==> src/rtl/ps2_keyboard_rx_if.sv <==
// Keyboard-side bundle: raw PS/2 lines in, key status word and event pulses out.
interface ps2_keyboard_rx_if #(
  parameter int bus = 32
);
  logic           ps2_clk;
  logic           ps2_data;
  logic [bus-1:0] keyword;
  logic           key_valid;
  logic           frame_err;

  // Receiver side: samples the PS/2 lines, produces the key status word.
  modport master (
    input  ps2_clk,
    input  ps2_data,
    output keyword,
    output key_valid,
    output frame_err
  );

  // Line driver / word consumer side.
  modport slave (
    output ps2_clk,
    output ps2_data,
    input  keyword,
    input  key_valid,
    input  frame_err
  );
endinterface

==> src/rtl/ps2_keyboard_rx.sv <==
// PS/2 keyboard receiver: syncs and filters the keyboard lines, checks each
// 11-bit frame, folds E0/F0 prefixes into the next key code and publishes
// the result as one 32-bit status word with an event counter in [23:16].
module ps2_keyboard_rx #(
  parameter int bus     = 32,
  parameter int FILTER  = 8,
  parameter int TIMEOUT = 10000
) (
  input logic              clk,
  input logic              rst_n,
  ps2_keyboard_rx_if.master bus_if
);

  localparam int CW = $clog2(TIMEOUT + 1);

  typedef enum logic [1:0] {
    S_IDLE,
    S_DATA,
    S_PARITY,
    S_STOP
  } state_t;

  state_t            r_state, w_state_nx;
  logic [1:0]        r_clk_s, r_dat_s;
  logic [FILTER-1:0] r_filt;
  logic              r_clk_f;
  logic [2:0]        r_bit_cnt;
  logic [7:0]        r_byte;
  logic              r_par;
  logic [CW-1:0]     r_idle_cnt;
  logic              r_ext_pend, r_brk_pend;
  logic [bus-1:0]    r_keyword;
  logic              r_key_valid, r_frame_err;

  logic w_fall, w_data, w_timeout, w_done, w_abort, w_good;

  // A filtered falling edge is the cycle the level is about to drop to 0.
  assign w_fall    = r_clk_f & ~|r_filt;
  assign w_data    = r_dat_s[1];
  assign w_timeout = (r_idle_cnt == CW'(TIMEOUT - 1));
  // Odd ones count over data+parity, and the stop bit sampled now must be 1.
  assign w_good    = (^{r_byte, r_par}) & w_data;

  // Two-flop synchronizers and the clock glitch filter; idle level is high.
  always_ff @(posedge clk or negedge rst_n) begin
    if (!rst_n) begin
      r_clk_s <= 2'b11;
      r_dat_s <= 2'b11;
      r_filt  <= '1;
      r_clk_f <= 1'b1;
    end else begin
      // NOTE: sequential state uses non-blocking assignments so every flop
      // sees the pre-edge value of its neighbours, exactly like hardware.
      r_clk_s <= {r_clk_s[0], bus_if.ps2_clk};
      r_dat_s <= {r_dat_s[0], bus_if.ps2_data};
      r_filt  <= {r_filt[FILTER-2:0], r_clk_s[1]};
      if (&r_filt)
        r_clk_f <= 1'b1;
      else if (~|r_filt)
        r_clk_f <= 1'b0;
    end
  end

  // Frame FSM state register.
  always_ff @(posedge clk or negedge rst_n) begin
    if (!rst_n)
      r_state <= S_IDLE;
    else
      r_state <= w_state_nx;
  end

  // Next state plus frame-complete / frame-abort strobes; an edge beats a timeout.
  always_comb begin
    // NOTE: every output of this block gets a default first so no path
    // leaves a signal unassigned, which would infer a latch.
    w_state_nx = r_state;
    w_done     = 1'b0;
    w_abort    = 1'b0;
    unique case (r_state)
      S_IDLE: begin
        if (w_fall && !w_data) w_state_nx = S_DATA;
      end
      S_DATA: begin
        if (w_fall) begin
          if (r_bit_cnt == 3'd7) w_state_nx = S_PARITY;
        end else if (w_timeout) begin
          w_state_nx = S_IDLE;
          w_abort    = 1'b1;
        end
      end
      S_PARITY: begin
        if (w_fall) begin
          w_state_nx = S_STOP;
        end else if (w_timeout) begin
          w_state_nx = S_IDLE;
          w_abort    = 1'b1;
        end
      end
      S_STOP: begin
        if (w_fall) begin
          w_state_nx = S_IDLE;
          w_done     = 1'b1;
        end else if (w_timeout) begin
          w_state_nx = S_IDLE;
          w_abort    = 1'b1;
        end
      end
      default: w_state_nx = S_IDLE;
    endcase
  end

  // Bit assembly, inter-edge idle counter, prefix flags and the status word.
  always_ff @(posedge clk or negedge rst_n) begin
    if (!rst_n) begin
      r_bit_cnt   <= '0;
      r_byte      <= '0;
      r_par       <= 1'b0;
      r_idle_cnt  <= '0;
      r_ext_pend  <= 1'b0;
      r_brk_pend  <= 1'b0;
      r_keyword   <= '0;
      r_key_valid <= 1'b0;
      r_frame_err <= 1'b0;
    end else begin
      r_key_valid <= 1'b0;
      r_frame_err <= 1'b0;

      if (r_state == S_IDLE || w_fall)
        r_idle_cnt <= '0;
      else
        r_idle_cnt <= r_idle_cnt + 1'b1;

      if (r_state == S_IDLE && w_fall && !w_data)
        r_bit_cnt <= '0;

      // LSB arrives first, so shift in from the top.
      if (r_state == S_DATA && w_fall) begin
        r_byte    <= {w_data, r_byte[7:1]};
        r_bit_cnt <= r_bit_cnt + 1'b1;
      end

      if (r_state == S_PARITY && w_fall)
        r_par <= w_data;

      if (w_done && w_good) begin
        if (r_byte == 8'hE0) begin
          r_ext_pend <= 1'b1;
        end else if (r_byte == 8'hF0) begin
          r_brk_pend <= 1'b1;
        end else begin
          r_keyword[7:0]   <= r_byte;
          r_keyword[8]     <= r_brk_pend;
          r_keyword[9]     <= r_ext_pend;
          r_keyword[23:16] <= r_keyword[23:16] + 8'd1;
          r_keyword[31]    <= 1'b0;
          r_key_valid      <= 1'b1;
          r_ext_pend       <= 1'b0;
          r_brk_pend       <= 1'b0;
        end
      end else if ((w_done && !w_good) || w_abort) begin
        r_keyword[31] <= 1'b1;
        r_frame_err   <= 1'b1;
        r_ext_pend    <= 1'b0;
        r_brk_pend    <= 1'b0;
      end
    end
  end

  assign bus_if.keyword   = r_keyword;
  assign bus_if.key_valid = r_key_valid;
  assign bus_if.frame_err = r_frame_err;

endmodule

==> src/flat_wrapper.sv <==
// flat-port wrapper written by rule: the top's interface ports become plain ports
module ps2_keyboard_rx_flat 
#(
  parameter int bus     = 32,
  parameter int FILTER  = 8,
  parameter int TIMEOUT = 10000
)
  (clk, rst_n, bus_if_ps2_clk, bus_if_ps2_data, bus_if_keyword, bus_if_key_valid, bus_if_frame_err);
  ps2_keyboard_rx_if #(.bus(bus)) bus_if_i ();
  input logic clk;
  input logic rst_n;
  input wire logic [$bits(bus_if_i.ps2_clk)-1:0] bus_if_ps2_clk;
  input wire logic [$bits(bus_if_i.ps2_data)-1:0] bus_if_ps2_data;
  output wire logic [$bits(bus_if_i.keyword)-1:0] bus_if_keyword;
  output wire logic [$bits(bus_if_i.key_valid)-1:0] bus_if_key_valid;
  output wire logic [$bits(bus_if_i.frame_err)-1:0] bus_if_frame_err;
  assign bus_if_i.ps2_clk = bus_if_ps2_clk;
  assign bus_if_i.ps2_data = bus_if_ps2_data;
  assign bus_if_keyword = bus_if_i.keyword;
  assign bus_if_key_valid = bus_if_i.key_valid;
  assign bus_if_frame_err = bus_if_i.frame_err;
  ps2_keyboard_rx #(.bus(bus), .FILTER(FILTER), .TIMEOUT(TIMEOUT)) u_core (.clk(clk), .rst_n(rst_n), .bus_if(bus_if_i));
endmodule
==> config.mk <==
export PLATFORM = asap7
export DESIGN_NAME = ps2_keyboard_rx_flat
export DESIGN_NICKNAME = d
export VERILOG_FILES = /design/src/rtl/ps2_keyboard_rx_if.sv /design/src/rtl/ps2_keyboard_rx.sv /design/src/flat_wrapper.sv
export SDC_FILE = /design/constraint.sdc
export NUM_CORES = 1
export LEC_CHECK = 0
export BUFFER_PORTS_ARGS = -buffer_cell BUFx4_ASAP7_75t_R
export CAP_MARGIN = 40
export CORE_ASPECT_RATIO = 1.2
export CORE_MARGIN = 2
export CORE_UTILIZATION = 53
export CORNER = TC
export CTS_CLUSTER_SIZE = 14
export DETAILED_ROUTE_END_ITERATION = 10
export HOLD_SLACK_MARGIN = 12.0
export PLACE_DENSITY = 0.77
export SLEW_MARGIN = 20
export SYNTH_ARGS = -nofsm -noshare
export SYNTH_HDL_FRONTEND = slang
export SYNTH_SLANG_ARGS = --single-unit
==> constraint.sdc <==
# times in ps, capacitances in fF
create_clock -name clk -period 285 [get_ports clk]
set_input_delay 85.5 -clock clk [delete_from_list [all_inputs] [get_ports clk]]
set_output_delay 85.5 -clock clk [all_outputs]
set_load 3 [all_outputs]
==> asap7_excerpts/config.mk <==
# Excerpt of asap7/config.mk
# A value set with ?= is a default, which the design's own settings replace.
export DONT_USE_CELLS          = *x1p*_ASAP7* *xp*_ASAP7*
export DONT_USE_CELLS          += SDF* ICG*
export IO_PLACER_H             ?= M4
export IO_PLACER_V             ?= M5
export MIN_ROUTING_LAYER       ?= M2
export MIN_CLK_ROUTING_LAYER   ?= M4
export MAX_ROUTING_LAYER       ?= M7
==> asap7_excerpts/tech.lef <==
# Excerpt of asap7/lef/asap7_tech_1x_201209.lef
LAYER M2
  TYPE ROUTING ;
  DIRECTION HORIZONTAL ;
  WIDTH 0.018 ;
  PITCH 0.045 0.036 ;
END M2
LAYER M3
  TYPE ROUTING ;
  DIRECTION VERTICAL ;
  PITCH 0.036 ;
  WIDTH 0.018 ;
END M3
LAYER M4
  TYPE ROUTING ;
  DIRECTION HORIZONTAL ;
  PITCH 0.048 ;
  WIDTH 0.024 ;
END M4
LAYER M5
  TYPE ROUTING ;
  DIRECTION VERTICAL ;
  PITCH 0.048 ;
  WIDTH 0.024 ;
END M5
LAYER M6
  TYPE ROUTING ;
  DIRECTION HORIZONTAL ;
  PITCH 0.064 ;
  WIDTH 0.032 ;
END M6
LAYER M7
  TYPE ROUTING ;
  DIRECTION VERTICAL ;
  PITCH 0.064 ;
  WIDTH 0.032 ;
  TYPE ROUTING ;
  DIRECTION VERTICAL ;
END M7
# Excerpt of asap7/lef/asap7sc7p5t_28_R_1x_220121a.lef
SITE asap7sc7p5t
  CLASS CORE ;
  SIZE 0.054 BY 0.270 ;
END asap7sc7p5t
==> asap7_excerpts/setRC.tcl <==
# Excerpt of asap7/setRC.tcl
# Resistance in kohm and capacitance in fF, per um of wire. Final timing uses extracted values instead.
set_layer_rc -layer M2 -resistance 4.62311E-02 -capacitance 1.84542E-01
set_layer_rc -layer M3 -resistance 3.63251E-02 -capacitance 1.53955E-01
set_layer_rc -layer M4 -resistance 2.03083E-02 -capacitance 1.89434E-01
set_layer_rc -layer M5 -resistance 1.93005E-02 -capacitance 1.71593E-01
set_layer_rc -layer M6 -resistance 1.18619E-02 -capacitance 1.76146E-01
set_layer_rc -layer M7 -resistance 1.25311E-02 -capacitance 1.47030E-01
set_wire_rc -signal -resistance 3.23151E-02 -capacitance 1.73323E-01
set_wire_rc -clock -resistance 5.13971E-02 -capacitance 1.44549E-01
==> asap7_excerpts/cells.lib <==
/* Parts of the Liberty data used for synthesis and timing (excerpt, values as in the source).
   Cells: for some kinds of gate, the type with the most instances after synthesis of run 1. It also
   covers part of the worst setup path after synthesis of run 1. Some of that path's arcs have their
   delay table, in full. Further tables are examples, with their first few index points only. Units
   and nominal conditions, the same in each file, are given once. Other cells, attributes and tables
   are omitted. */
/* asap7/lib/NLDM/asap7sc7p5t_INVBUF_RVT_TT_nldm_220122.lib.gz */
library (asap7sc7p5t_INVBUF_RVT_TT_nldm_211120) {
  delay_model : table_lookup;
  capacitive_load_unit (1,ff);
  leakage_power_unit : "1pW";
  time_unit : "1ps";
  voltage_unit : "1V";
  nom_temperature : 25;
  nom_voltage : 0.7;
  operating_conditions (PVT_0P7V_25C) {
    process : 1;
    temperature : 25;
    voltage : 0.7;
  }
  cell (BUFx2_ASAP7_75t_R) {
    area : 0.0729;
    leakage_power () {
      value : 136.426;
    }
    pin (Y) {
      direction : output;
      function : "A";
    }
    pin (A) {
      direction : input;
      capacitance : 0.534279;
    }
  }
  cell (INVx1_ASAP7_75t_R) {
    area : 0.04374;
    leakage_power () {
      value : 51.1588;
    }
    pin (Y) {
      direction : output;
      function : "!A";
    }
    pin (A) {
      direction : input;
      capacitance : 0.619928;
    }
  }
}
/* asap7/lib/NLDM/asap7sc7p5t_OA_RVT_TT_nldm_211120.lib.gz */
library (asap7sc7p5t_OA_RVT_TT_nldm_211120) {
  cell (OA21x2_ASAP7_75t_R) {
    area : 0.10206;
    leakage_power () {
      value : 177.822;
    }
    pin (Y) {
      direction : output;
      function : "(A1 * B) + (A2 * B)";
    }
    pin (A1) {
      direction : input;
      capacitance : 0.554684;
    }
    pin (A2) {
      direction : input;
      capacitance : 0.584891;
    }
    pin (B) {
      direction : input;
      capacitance : 0.572654;
    }
  }
}
/* asap7/lib/NLDM/asap7sc7p5t_SEQ_RVT_TT_nldm_220123.lib */
library (asap7sc7p5t_SEQ_RVT_TT_nldm_220123) {
  lu_table_template (delay_template_7x7) {
    variable_1 : input_net_transition;
    variable_2 : total_output_net_capacitance;
  }
  power_lut_template (passive_power_template_7x1) {
    variable_1 : input_transition_time;
  }
  cell (DFFASRHQNx1_ASAP7_75t_R) {
    area : 0.37908;
    leakage_power () {
      value : 288.555;
    }
    pin (QN) {
      direction : output;
      function : "IQN";
      timing () {
        related_pin : "CLK";
        timing_sense : non_unate;
        timing_type : rising_edge;
        cell_fall (delay_template_7x7) {
          index_1 ("5, 10, 20, 40, 80, 160, 320");
          index_2 ("0.72, 1.44, 2.88, 5.76, 11.52, 23.04, 46.08");
          values ( \
            "52.3163, 58.133, 67.2161, 80.6453, 102.26, 141.037, 216.121", \
            "54.0278, 59.8579, 68.9454, 82.3745, 103.994, 142.767, 217.848", \
            "57.3852, 63.2169, 72.3062, 85.7377, 107.359, 146.133, 221.215", \
            "63.0432, 68.8819, 77.9739, 91.4094, 113.046, 151.79, 226.828", \
            "71.2421, 77.1001, 86.1947, 99.6339, 121.274, 160.028, 235.072", \
            "82.509, 88.3227, 97.4044, 110.844, 132.466, 171.227, 246.26", \
            "97.6352, 103.419, 112.47, 125.896, 147.549, 186.348, 261.403" \
          );
        }
      }
    }
    pin (CLK) {
      direction : input;
      capacitance : 0.462899;
      internal_power () {
        when : "(!D * !RESETN * !SETN * !QN)";
        rise_power (passive_power_template_7x1) {
          index_1 ("5, 10");
          values ( \
            "0.267014, 0.264108" \
          );
        }
      }
    }
    pin (D) {
      direction : input;
      capacitance : 0.561679;
    }
    pin (RESETN) {
      direction : input;
      capacitance : 0.73979;
    }
    pin (SETN) {
      direction : input;
      capacitance : 1.07945;
    }
    ff (IQN,IQNN) {
      clear : "!SETN";
      clocked_on : "CLK";
      next_state : "!D";
      preset : "!RESETN";
    }
  }
}
/* asap7/lib/NLDM/asap7sc7p5t_SIMPLE_RVT_TT_nldm_211120.lib.gz */
library (asap7sc7p5t_SIMPLE_RVT_TT_nldm_211120) {
  lu_table_template (delay_template_7x7_x1) {
    variable_1 : input_net_transition;
    variable_2 : total_output_net_capacitance;
  }
  cell (AND2x2_ASAP7_75t_R) {
    area : 0.08748;
    pin (Y) {
      direction : output;
      function : "(A * B)";
      timing () {
        related_pin : "B";
        timing_sense : positive_unate;
        timing_type : combinational;
        cell_rise (delay_template_7x7_x1) {
          index_1 ("5, 10, 20, 40, 80, 160, 320");
          index_2 ("1.44, 2.88, 5.76, 11.52, 23.04, 46.08, 92.16");
          values ( \
            "19.3874, 22.9997, 29.2926, 41.028, 63.9819, 109.645, 200.823", \
            "21.042, 24.6474, 30.9179, 42.684, 65.5665, 111.298, 202.421", \
            "24.0901, 27.6689, 33.958, 45.7099, 68.6626, 114.338, 205.529", \
            "29.1856, 32.8519, 39.2134, 50.9233, 73.883, 119.549, 210.757", \
            "35.9253, 39.6315, 46.0417, 57.8838, 80.9535, 126.654, 217.862", \
            "44.7857, 48.6958, 55.1477, 66.9493, 90.0904, 136.087, 227.247", \
            "55.5272, 59.9823, 66.7524, 78.5316, 101.355, 147.208, 238.648" \
          );
        }
      }
    }
    pin (A) {
      direction : input;
      capacitance : 0.483326;
    }
    pin (B) {
      direction : input;
      capacitance : 0.526322;
    }
  }
  cell (OR5x1_ASAP7_75t_R) {
    area : 0.11664;
    pin (Y) {
      direction : output;
      function : "(A) + (B) + (C) + (D) + (E)";
      timing () {
        related_pin : "A";
        timing_sense : positive_unate;
        timing_type : combinational;
        cell_fall (delay_template_7x7_x1) {
          index_1 ("5, 10, 20, 40, 80, 160, 320");
          index_2 ("0.72, 1.44, 2.88, 5.76, 11.52, 23.04, 46.08");
          values ( \
            "36.8071, 41.353, 48.6272, 60.4878, 81.0012, 119.188, 194.038", \
            "37.5952, 42.1319, 49.4016, 61.2732, 81.7868, 119.969, 194.811", \
            "39.6662, 44.2094, 51.4692, 63.3391, 83.8925, 122.037, 196.901", \
            "45.0645, 49.4377, 56.6735, 68.7139, 89.2753, 127.391, 202.287", \
            "54.0777, 58.7202, 66.1094, 78.1715, 98.5103, 136.784, 211.576", \
            "67.3983, 72.0429, 79.4528, 91.5553, 112.456, 150.986, 225.877", \
            "86.2569, 91.3005, 98.9752, 111.239, 132.192, 170.899, 246.521" \
          );
        }
      }
    }
    pin (A) {
      direction : input;
      capacitance : 0.516661;
    }
    pin (B) {
      direction : input;
      capacitance : 0.469667;
    }
    pin (C) {
      direction : input;
      capacitance : 0.468006;
    }
    pin (D) {
      direction : input;
      capacitance : 0.468636;
    }
    pin (E) {
      direction : input;
      capacitance : 0.505944;
    }
  }
}
### Yosys cells after proc, flatten, opt, wreduce, memory -nomap -nowiden

Cells that the tools add are included.

* bits in registers: 64
* word-level logic and storage cells: 92
* output and inout port bits: 34
* bits of input ports: 4

* equal/unequal tests: 13
* reduce and logical (&&, ||, !) cells: 24
* add/sub/neg operators: 3
* muxes and demuxes: 32
* bitwise logic cells: 4

Operators with widths (number)
* two-way mux 1 bit: 22
* == test 8 bit (second input constant): 2
* adder 14 x 1 -> 14 bit (second input constant): 1
* == test 14 bit (second input constant): 1
* two-way mux 14 bit: 1
* two-way mux 2 bit: 6
* parity 9 bit: 1
* adder 8 x 1 -> 8 bit (second input constant): 1
* case mux 2 bit (4 select lines): 1
* AND reduction 8 bit: 1
* OR reduction 8 bit: 1
* logical AND 1 bit: 7
* two-way mux 3 bit: 2
* inequality test 2 bit (second input constant): 3
* inequality test 3 bit (second input constant): 2
* AND reduction 2 bit: 3
* AND reduction 3 bit: 2
* == test 2 bit (second input constant): 2
* nonzero test 2 bit: 2
* adder 3 x 1 -> 3 bit (second input constant): 1
* == test 3 bit (second input constant): 1
* logical NOT 1 bit: 3
* OR reduction 3 bit: 1
* bitwise AND 1 bit: 2
* 5 further kinds: 7

### Depth between registers and ports, before layout

Gate-level depths: netlist of run 1.

* word-level depth: 9
* depth in mapped cells: 8
* gate-level depth less buffers: 6

### Least setup slack after synthesis of run 1

OpenSTA, ideal clock, no wires.

* path type: reg-to-reg
* start point: register u_core.r_idle_cnt[0]
* end point: register u_core.r_idle_cnt[13]
* arrival: 304.7 ps
* setup slack: -38.5 ps
* data required time: 266.2 ps
* buffers on the path: 0
* stages on the path, launching flop included: 7
* clock period less this slack: 323.5 ps
* path through: DFFASRHQNx1 -> OR5x1 -> OR3x1 -> OR5x1 -> OR3x1 -> XNOR2x1 -> AND2x2

* longest elaborated chain between the ends: 2

Ends and longest elaborated chain
* start: declaration: RTL line ps2_keyboard_rx.sv:30 `logic [CW-1:0] r_idle_cnt;`
* start signal: assignment: RTL line ps2_keyboard_rx.sv:131 `r_idle_cnt <= r_idle_cnt + 1'b1;`
* adder 14 x 1 -> 14 bit: RTL line ps2_keyboard_rx.sv:131
* two-way mux 14 bit: RTL line ps2_keyboard_rx.sv:128 `if (r_state == S_IDLE || w_fall)`

Every way passes these cells.
A chain may end at the register's enable or synchronous reset.

### Worst setup path after layout of run 1

* start point: register u_core.r_byte[7]
* end point: register u_core.r_keyword[18], in the netlist u_core.bus_if.keyword[18]

* longest elaborated chain between the ends: 4
* elaborated cells on any way between the ends: 8
* classes of those cells: eq/ne: 2; bitwise: 3; reduce/logical: 3

Ends and longest elaborated chain
* start: declaration: RTL line ps2_keyboard_rx.sv:28 `logic [7:0] r_byte;`
* start signal: assignment: RTL line ps2_keyboard_rx.sv:138 `r_byte <= {w_data, r_byte[7:1]};`
* parity 9 bit: RTL line ps2_keyboard_rx.sv:42 `assign w_good = (^{r_byte, r_par}) & w_data;`
* bitwise AND 1 bit: RTL line ps2_keyboard_rx.sv:42
* logical AND 1 bit: RTL line ps2_keyboard_rx.sv:145 `if (w_done && w_good) begin`
* AND reduction 3 bit (no line) (*)
* end signal: assignment: RTL line ps2_keyboard_rx.sv:154 `r_keyword[23:16] <= r_keyword[23:16] + 8'd1;`
* end: declaration: RTL line ps2_keyboard_rx.sv:32 `logic [bus-1:0] r_keyword;`

Every way passes the cells marked *; elsewhere a longest branch is shown, timed or not.

### Use of the excerpt's cells after synthesis of run 1

Instances and area
* DFFASRHQNx1: number 64, total area 24.261 µm²
* INVx1: number 54, total area 2.362 µm²
* OA21x2: number 26, total area 2.654 µm²
* BUFx2: number 24, total area 1.750 µm²
* OR5x1: number 7, total area 0.816 µm²
* AND2x2: number 5, total area 0.437 µm²
* other types (21): number 134, total area 14.070 µm²
* all cells: number 314, total area 46.350 µm²

### Slew, load and delay along the worst setup path after synthesis of run 1

OpenSTA, ideal clock, no wires.

* path type: reg-to-reg
* launch clock arrival: 0.0 ps

Arc by arc
* DFFASRHQNx1: arc CLK -> QN, edge in and out rise -> fall, input transition 0.0 ps, output load 4.19 fF, arc delay 71.6 ps, output arrival 71.6 ps
* OR5x1: arc A -> Y, edge in and out fall -> fall, input transition 46.4 ps, output load 2.60 fF, arc delay 56.8 ps, output arrival 128.4 ps
* OR3x1: arc C -> Y, edge in and out fall -> fall, input transition 29.9 ps, output load 3.11 fF, arc delay 43.4 ps, output arrival 171.7 ps
* OR5x1: arc E -> Y, edge in and out fall -> fall, input transition 27.9 ps, output load 2.60 fF, arc delay 60.1 ps, output arrival 231.8 ps
* OR3x1: arc C -> Y, edge in and out fall -> fall, input transition 29.8 ps, output load 2.06 fF, arc delay 39.1 ps, output arrival 271.0 ps
* XNOR2x1: arc B -> Y, edge in and out fall -> rise, input transition 21.3 ps, output load 0.53 fF, arc delay 13.4 ps, output arrival 284.3 ps
* AND2x2: arc B -> Y, edge in and out rise -> rise, input transition 15.1 ps, output load 0.56 fF, arc delay 20.4 ps, output arrival 304.7 ps

* arrival: 304.7 ps
* data required time: 266.2 ps
* setup slack: -38.5 ps

==> results.json, run 1 <==
{
  "pwr_density_cell_mw_per_mm2": 6330,
  "chipHeight_um": 14.2,
  "clock_sinks": 64,
  "clk_latency_ps": 63,
  "syn_area_um2": 46.4,
  "dr_wl_m4_um": 62,
  "post_synth_main_area_contributors": "DFFASRHQNx1_ASAP7_75t_R (52%), OA21x2_ASAP7_75t_R (5.7%), INVx1_ASAP7_75t_R (5.1%)",
  "yosysTopAreaCell": "DFFASRHQNx1_ASAP7_75t_R",
  "row_count": 37,
  "path_class": "reg2reg",
  "routed_wirelength_um": 827,
  "ant_nets": 0,
  "starting_density_of_the_core": 0.547,
  "final_cell_count_no_fill": 520,
  "post-route-min-period_ps": 305,
  "failed_checks": "negative setup slack",
  "h-tree-depth": 3,
  "first_global_vias": 2997,
  "place.gp.congestion": 0.544,
  "cts.clk_slew.worst_paths_ps": 31,
  "timing_worst_slew_pin_value_ps": 152,
  "skew_ps": 5.37,
  "tritoncts": "built",
  "dpl.hpwl_um": 630,
  "synth_top_area_frac": 0.523,
  "vdd_ir_drop_max_v": 0.00227,
  "synth-warning-count": 1,
  "post_synth_arst_share": 1.00,
  "synthCells": 314,
  "critical_path_arrival_ps": 351,
  "min_period_over_period": 1.07,
  "hold_path_class": "in2reg",
  "setup_repair_after_global_routing_missed_its_margin": "true",
  "initialDrtViolationCount": 77,
  "mostFrequentLayoutCells": "DFFASRHQNx1_ASAP7_75t_R (64), TIEHIx1_ASAP7_75t_R (64), INVx1_ASAP7_75t_R (54), BUFx3_ASAP7_75t_R (37), OA21x2_ASAP7_75t_R (26)",
  "report.final.hold_viol_count": 0,
  "cts_made_buffers": 9,
  "m3_length_um": 454,
  "via_to_cell_ratio": 6.00,
  "max_cap_viol_count": 0,
  "clk_root_buffer_cell": "BUFx2_ASAP7_75t_R",
  "post_placement_cell_count": 499,
  "final_critical_path_setup_slack_ps": -20.3,
  "fin_setup_tns_ps": -289,
  "i_o_pin_count": 38,
  "postSynth.topFlopCell": "DFFASRHQNx1_ASAP7_75t_R",
  "total_grt_overflow": 0,
  "grt_first_pass_wirelength_um": 1350,
  "cts_hold_buf": 0,
  "syn_area_per_cell_um2": 0.148,
  "post-route-util": 0.688,
  "status": "complete, but fails checks",
  "nets": 445,
  "globalRouteTotalUtil": 0.0583,
  "detailroute.via_count": 3119,
  "m2_routed_wirelength_after_detailed_routing_um": 274,
  "grt_start_max_net_pins": 50,
  "drt-pass1-iter-count": 4,
  "slew-limit-headroom": 0.524,
  "chipWidth_um": 12.5,
  "drc_errors": 0,
  "finalHoldWorstSlack_ps": 26.8,
  "static-leakage-power_nw": 49.1,
  "core_area_um2": 84.7,
  "wl_per_cell_um": 1.59,
  "fmax_mhz": 3280,
  "syn_to_final_growth_pct": 25.7,
  "synth_sequential_area_ratio": 0.523,
  "insertedDiodeCount": 0,
  "postSynthRegisterBits": 64,
  "timing_max_transition_violations_final": 0,
  "io_buffer_count": 24,
  "total_power_mw": 0.368,
  "critical_path_capture_point_type": "flop",
  "setup_viol": 24,
  "post_route_cells_drive_above_1_share": 0.314,
  "crit_required_ps": 331,
  "die_footprint_um2": 179,
  "clk_path_buf_depth": 2,
  "start_kind": "flop",
  "critical_path_peak_fanout": 6,
  "synth_cell_types": 27
}
==> worst paths after layout <==
kind | from | end | slack (ps) | cells past startpoint
hold reg to reg | u_core.r_clk_s[1] | u_core.r_filt[0] | 41 | 1
max in group asynchronous | rst_n | u_core.r_idle_cnt[11] | 146 | 2
setup reg to reg | u_core.r_byte[7] | u_core.bus_if.keyword[18] | -20 | 6
min in group asynchronous | rst_n | u_core.bus_if.keyword[20] | 34 | 1
hold / removal | bus_if_ps2_clk | u_core.r_clk_s[0] | 27 | 1
setup / recovery | u_core.r_byte[7] | u_core.bus_if.keyword[18] | -20 | 6
==> per-stage QoR <==
stage / area [µm²] / worst slack [ps]
2_1_floorplan: 49.7 / -38.2
3_3_place_gp: 55.8 / -14.4
3_5_place_dp: 55.8 / -17.6
4_1_cts: 57.8 / -22.0
5_1_grt: 58.2 / -25.9
6_report: 58.2 / -20.3
==> routing by layer <==
metal	global-route usage	up-vias	part of all wire
M5	0.0262	2	0.044
M2	0.112	1708	0.33
M6	0.000350	2	0
M1	-	1203	-
M4	0.0159	39	0.075
M7	0.00196	-	0
M3	0.128	165	0.55
==> cell usage after synthesis (2+ instances only) <==
cell	n
DFFASRHQNx1_ASAP7_75t_R	64
OAI21x1_ASAP7_75t_R	6
OR4x1_ASAP7_75t_R	17
INVx1_ASAP7_75t_R	54
OA21x2_ASAP7_75t_R	26
XOR2x2_ASAP7_75t_R	3
OR2x2_ASAP7_75t_R	7
OR3x1_ASAP7_75t_R	16
NOR2x1_ASAP7_75t_R	4
NAND2x1_ASAP7_75t_R	23
AO21x1_ASAP7_75t_R	3
AND3x1_ASAP7_75t_R	16
AND4x1_ASAP7_75t_R	10
OR5x1_ASAP7_75t_R	7
AND2x2_ASAP7_75t_R	5
AOI21x1_ASAP7_75t_R	2
XNOR2x2_ASAP7_75t_R	13
OA211x2_ASAP7_75t_R	3
NOR3x1_ASAP7_75t_R	3
BUFx2_ASAP7_75t_R	24
XNOR2x1_ASAP7_75t_R	2
==> cell families after synthesis <==
group                  Yosys count  synth area share
AO/OA/AOI/OAI                   43            0.0991
XOR/XNOR                        18            0.0629
buffers and inverters           78            0.0887
flip-flops                      64             0.523
other                            2           0.00189
AND/OR/NAND/NOR                109             0.224
==> timing repair <==
action | in CTS | in global routing
hold endpoints to repair | 0 | 0
cloned | 1 | 0
setup buffers | 1 | 3
pin swaps | 9 | 13
setup endpoints to repair | 26 | 37
resized for setup | 2 | 3
==> final cells by class <==
class	count	area, µm²
clock inverter	1	0.0729
fill	474	26.4
tap	74	2.16
clock buffer	15	1.63
sequential	64	24.3
inverter	54	2.36
multi-input combinational	171	18.3
timing repair buffer	64	6.12
tie	77	3.37
==> flip-flops by register name, summed over array words and instances, names as in the netlist, 2 cells and up <==
name	count
u_core.bus_if.keyword	19
u_core.r_idle_cnt	14
u_core.r_byte	8
u_core.r_filt	8
u_core.r_bit_cnt	3
u_core.r_clk_s	2
u_core.r_dat_s	2
u_core.r_state	2
==> report_power, final <==
group / internal [mW] / total (mW) / leakage (nW) / switching, mW
registers: 0.157 / 0.159 / 9.45 / 0.00202
logic: 0.00335 / 0.0209 / 37.6 / 0.0175
clock network: 0.0975 / 0.188 / 2.02 / 0.0908
total: 0.258 / 0.368 / 49.1 / 0.110
==> worst max-delay path, cell delays in order, from the launching register on <==
cell and delay, ps:
DFFASRHQNx1_ASAP7_75t_R 69, XNOR2x2_ASAP7_75t_R 36, XNOR2x1_ASAP7_75t_R 23, XNOR2x2_ASAP7_75t_R 43
XOR2x2_ASAP7_75t_R 40, OR5x1_ASAP7_75t_R 47, XNOR2x2_ASAP7_75t_R 31
No activity file was read; power rests on OpenSTA's default activity.
==> run 2: changes to the inputs <==
Settings changed: BUFFER_PORTS_ARGS -buffer_cell BUFx4_ASAP7_75t_R to unset, CORE_UTILIZATION 53 to 63, DONT_BUFFER_PORTS set to 1, PLACE_DENSITY 0.77 to 0.81, SETUP_SLACK_MARGIN set to 30.0.
Clock period 285 ps to 370 ps, I/O delays scaled along.
==> results.json, run 2 (same netlist as run 1, synthesis figures left out) <==
{
  "status": "completed",
  "via_to_cell_ratio": 6.36,
  "static-leakage-power_nw": 37.7,
  "total_grt_overflow": 0,
  "clk_path_buf_depth": 2,
  "critical_path_arrival_ps": 381,
  "h-tree-depth": 3,
  "sw_power_mw": 0.0852,
  "setup_repair_after_global_routing_missed_its_margin": "true",
  "timing_worst_slew_pin_value_ps": 117,
  "detailroute.via_count": 2956,
  "wl_per_cell_um": 1.67,
  "initialDrtViolationCount": 114,
  "final_cell_count_no_fill": 465,
  "clk_latency_ps": 64,
  "report.final.hold_viol_count": 0,
  "chipHeight_um": 13.4,
  "mostFrequentLayoutCells": "DFFASRHQNx1_ASAP7_75t_R (64), TIEHIx1_ASAP7_75t_R (64), INVx1_ASAP7_75t_R (54), OA21x2_ASAP7_75t_R (26), NAND2x1_ASAP7_75t_R (23)",
  "setup_viol": 0,
  "finalHoldWorstSlack_ps": 20.1,
  "nets": 396,
  "drt-pass1-iter-count": 3,
  "cts_made_buffers": 9,
  "grt_start_max_net_pins": 65,
  "pre_cts_slack_ps": 16.0,
  "clock_sinks": 64,
  "min_period_over_period": 0.908,
  "clk_root_buffer_cell": "BUFx2_ASAP7_75t_R",
  "post_route_cells_drive_above_1_share": 0.229,
  "syn_to_final_growth_pct": 14.0,
  "vdd_ir_drop_max_v": 0.00157,
  "tritoncts": "built",
  "place.gp.congestion": 0.571,
  "first_global_vias": 2847,
  "hold_path_class": "in2async",
  "i_o_pin_count": 38,
  "power.share.switching": 0.328,
  "dpl.hpwl_um": 586,
  "starting_density_of_the_core": 0.649,
  "critical-path-slowest-cell": "DFFASRHQNx1_ASAP7_75t_R",
  "final_critical_path_setup_slack_ps": 33.9,
  "critical-path-top-cell-by-count": "OR5x1_ASAP7_75t_R",
  "fmax_mhz": 2980,
  "power.combinational.fraction": 0.042,
  "row_count": 34,
  "die_footprint_um2": 158,
  "dr_wl_m4_um": 62,
  "seq_power_share": 0.472,
  "ant_nets": 0,
  "m2_routed_wirelength_after_detailed_routing_um": 259,
  "path_class": "reg2reg",
  "globalRouteTotalUtil": 0.0632,
  "timing_max_transition_violations_final": 0,
  "power_frac_clock": 0.487,
  "post-route-min-period_ps": 336,
  "chipWidth_um": 11.8,
  "largest_register_ff_count": 19,
  "total_power_mw": 0.259,
  "skew_ps": 7.50,
  "max_cap_viol_count": 0,
  "post_placement_cell_count": 440,
  "grt_first_pass_wirelength_um": 1320,
  "critical_path_peak_fanout": 5,
  "internal_power_mw": 0.174,
  "insertedDiodeCount": 0,
  "start_kind": "flop",
  "cts_hold_buf": 0,
  "io_buffer_count": 0,
  "core_area_um2": 71.4,
  "crit_path_cell_trace": "OR5x1, OR3x2, OR5x1, OR3x1, XNOR2x1, AND2x2",
  "fin_setup_tns_ps": 0,
  "slew-limit-headroom": 0.636,
  "routed_wirelength_um": 776,
  "crit_required_ps": 415,
  "max_stage_delay_ps": 72,
  "cts.clk_slew.worst_paths_ps": 33,
  "critical_path_capture_point_type": "flop",
  "drc_errors": 0,
  "pwr_density_cell_mw_per_mm2": 4910,
  "m3_length_um": 424,
  "worstRegToRegCells": 6
}
run 2: cell types whose count changed in the layout (fill, tap and decap cells not counted), moves of 2 or more:
cell,before,now
BUFx3_ASAP7_75t_R,37,16
BUFx4_ASAP7_75t_R,24,0
BUFx6f_ASAP7_75t_R,3,0
BUFx8_ASAP7_75t_R,4,1
INVx4_ASAP7_75t_R,0,2
run 2: power by group through the flow:
stage	Combinational [mW]	Sequential, mW	Clock (mW)
final	0.0108	0.122	0.126
after floorplan	0.0118	0.127	0
after CTS	0.0103	0.122	0.127
after detailed placement	0.0103	0.127	0
after global routing	0.0119	0.122	0.135
after global placement	0.0102	0.127	0
run 2: path summary, 6_finish.rpt:
kind | endpoint | startpoint | slack (ps)
setup / recovery | u_core.r_idle_cnt[13] | u_core.r_idle_cnt[3] | 34
hold / removal | u_core.r_byte[6] | rst_n | 20
max in group asynchronous | u_core.r_clk_s[0] | rst_n | 309
min in group clk | u_core.r_dat_s[0] | bus_if_ps2_data | 27
hold reg to reg | u_core.r_dat_s[1] | u_core.r_dat_s[0] | 45
setup reg to reg | u_core.r_idle_cnt[13] | u_core.r_idle_cnt[3] | 34
run 2: critical path, delay by kind of cell, from the launching register on:
family        cells  cell delay [ps]
simple gates      5              233
flops             1               72
xor+xnor          1               14
run 2: cell type report:
class / instances / area (µm²)
Timing Repair Buffer: 16 / 1.40
Fill cell: 356 / 18.5
Clock inverter: 4 / 0.321
Tie cell: 77 / 3.37
Inverter: 54 / 2.36
Clock buffer: 12 / 1.11
Multi-Input combinational cell: 170 / 18.0
Tap cell: 68 / 1.98
Sequential cell: 64 / 24.3
run 2: metal layers:
layer / global-route usage / part of all wire / vias to the layer above
M1: - / - / 1103
M2: 0.128 / 0.33 / 1651
M3: 0.136 / 0.55 / 166
M4: 0.0179 / 0.080 / 36
M5: 0.0256 / 0.037 / 0
M6: 0 / 0 / 0
M7: 0 / 0 / -
run 2: repair_timing:
| item | in CTS | in global routing |
|---|---|---|
| resized for setup | 1 | 1 |
| endpoints found under the setup margin | 15 | 12 |
| setup buffers | 3 | 6 |
| pin swaps | 1 | 1 |
run 2: stage by stage:
stage,instance area [µm²],util
detailed placement,50.5,0.707
global placement,50.5,0.707
floorplan,49.6,-
finish,52.8,0.740
CTS,52.3,0.733
global route,52.8,0.740
==> run 3: changes to the inputs <==
Settings changed: CTS_BUF_LIST set to BUFx8_ASAP7_75t_R.
==> results.json, run 3 (same netlist as run 1, synthesis figures left out) <==
{
  "status": "completed",
  "drt-pass1-iter-count": 3,
  "fmax_mhz": 3000,
  "dr_wl_m4_um": 60,
  "slew-limit-headroom": 0.639,
  "core_area_um2": 71.4,
  "crit_required_ps": 405,
  "critical_path_arrival_ps": 368,
  "m3_length_um": 426,
  "clock_sinks": 64,
  "starting_density_of_the_core": 0.649,
  "place.gp.congestion": 0.571,
  "clk_latency_ps": 53,
  "chipWidth_um": 11.8,
  "routed_wirelength_um": 778,
  "first_global_vias": 2865,
  "initialDrtViolationCount": 68,
  "finalHoldWorstSlack_ps": 34.5,
  "critical_path_capture_point_type": "flop",
  "timing_max_transition_violations_final": 0,
  "final_cell_count_no_fill": 461,
  "m2_routed_wirelength_after_detailed_routing_um": 265,
  "fin_setup_tns_ps": 0,
  "drc_errors": 0,
  "largest_register_ff_count": 19,
  "layout.area.seq_um2": 24.3,
  "tritoncts": "built",
  "row_count": 34,
  "nets": 392,
  "post-route-min-period_ps": 333,
  "timing_worst_slew_pin_value_ps": 116,
  "fill_cells": 353,
  "insertedDiodeCount": 0,
  "setup_viol": 0,
  "use_m4": 0.0233,
  "post_placement_cell_count": 440,
  "vdd_ir_drop_max_v": 0.00229,
  "area_of_the_multi_input_gates_um2": 18.0,
  "grt_start_max_net_pins": 65,
  "pwr_density_cell_mw_per_mm2": 5830,
  "max_cap_viol_count": 0,
  "grt.m2_usage": 0.128,
  "clk_root_buffer_cell": "BUFx8_ASAP7_75t_R",
  "grt_first_pass_wirelength_um": 1330,
  "static-leakage-power_nw": 38.1,
  "setup_repair_after_global_routing_missed_its_margin": "false",
  "ant_nets": 0,
  "critical_path_peak_fanout": 5,
  "chipHeight_um": 13.4,
  "cts.clk_slew.worst_paths_ps": 14,
  "detailroute.via_count": 2953,
  "io_buffer_count": 0,
  "report.final.hold_viol_count": 0,
  "cts_made_buffers": 9,
  "via_to_cell_ratio": 6.41,
  "syn_to_final_growth_pct": 14.8,
  "path_class": "reg2reg",
  "die_footprint_um2": 158,
  "mostFrequentLayoutCells": "DFFASRHQNx1_ASAP7_75t_R (64), TIEHIx1_ASAP7_75t_R (64), INVx1_ASAP7_75t_R (55), OA21x2_ASAP7_75t_R (26), NAND2x1_ASAP7_75t_R (23)",
  "skew_ps": 3.72,
  "h-tree-depth": 3,
  "min_period_over_period": 0.900,
  "total_grt_overflow": 0,
  "hold_path_class": "in2async",
  "top_usage_layer": "M3",
  "total_power_mw": 0.310,
  "post_route_cells_drive_above_1_share": 0.216,
  "start_kind": "flop",
  "dpl.hpwl_um": 586,
  "clk_path_buf_depth": 2,
  "wl_per_cell_um": 1.69,
  "post-route-util": 0.746,
  "i_o_pin_count": 38,
  "globalRouteTotalUtil": 0.0639,
  "m3_capacity_usage_during_global_routing": 0.137
}
-- run 3: critical path: stages, from the launching register on --
cell,delay [ps]
DFFASRHQNx1_ASAP7_75t_R,67
OR5x1_ASAP7_75t_R,61
OR3x1_ASAP7_75t_R,47
OR5x1_ASAP7_75t_R,63
OR3x1_ASAP7_75t_R,40
XNOR2x1_ASAP7_75t_R,14
AND2x2_ASAP7_75t_R,21
-- run 3: final timing paths --
| kind | startpoint | end | slack, ps | cells after the start |
|---|---|---|---|---|
| setup / recovery | u_core.r_idle_cnt[4] | u_core.r_idle_cnt[13] | 37 | 6 |
| hold / removal | rst_n | u_core.bus_if.keyword[7] | 34 | 0 |
| setup reg to reg | u_core.r_idle_cnt[4] | u_core.r_idle_cnt[13] | 37 | 6 |
| hold reg to reg | u_core.r_dat_s[0] | u_core.r_dat_s[1] | 47 | 1 |
| max in group asynchronous | rst_n | u_core.r_clk_s[1] | 291 | 0 |
| min in group clk | bus_if_ps2_data | u_core.r_dat_s[0] | 43 | 0 |
-- run 3: power by group --
group / switching (mW) / total, mW / internal, mW
combinational: 0.00941 / 0.0108 / 0.00137
sequential: 0.00145 / 0.124 / 0.122
clock: 0.0785 / 0.176 / 0.0971
-- run 3: per-stage QoR --
step | instance area, µm² | setup WS [ps]
2_1_floorplan | 49.6 | 46.5
3_3_place_gp | 50.5 | 22.1
3_5_place_dp | 50.5 | 16.0
4_1_cts | 53.0 | 30.4
5_1_grt | 53.2 | 30.8
6_report | 53.2 | 36.9
-- run 3: cell type report --
type	count	share of cell area
flip-flops and latches	64	0.456
clock inverters	6	0.00795
multi-input cells	170	0.339
well taps	68	0.0373
inverters	54	0.0444
repair buffers	12	0.0197
tie cells	77	0.0633
clock buffers	10	0.0329
-- run 3: routing by layer --
| metal | up-vias | share of wire |
|---|---|---|
| M1 | 1095 | - |
| M2 | 1669 | 0.34 |
| M3 | 157 | 0.55 |
| M4 | 32 | 0.077 |
| M5 | 0 | 0.032 |
| M6 | 0 | 0 |
| M7 | - | 0 |
-- run 3: timing repair --
item	in CTS	in global routing
gates resized for setup	1	0
pin swaps	1	1
hold buffers	0	0
endpoints found under the setup margin	11	2
setup buffers	2	3
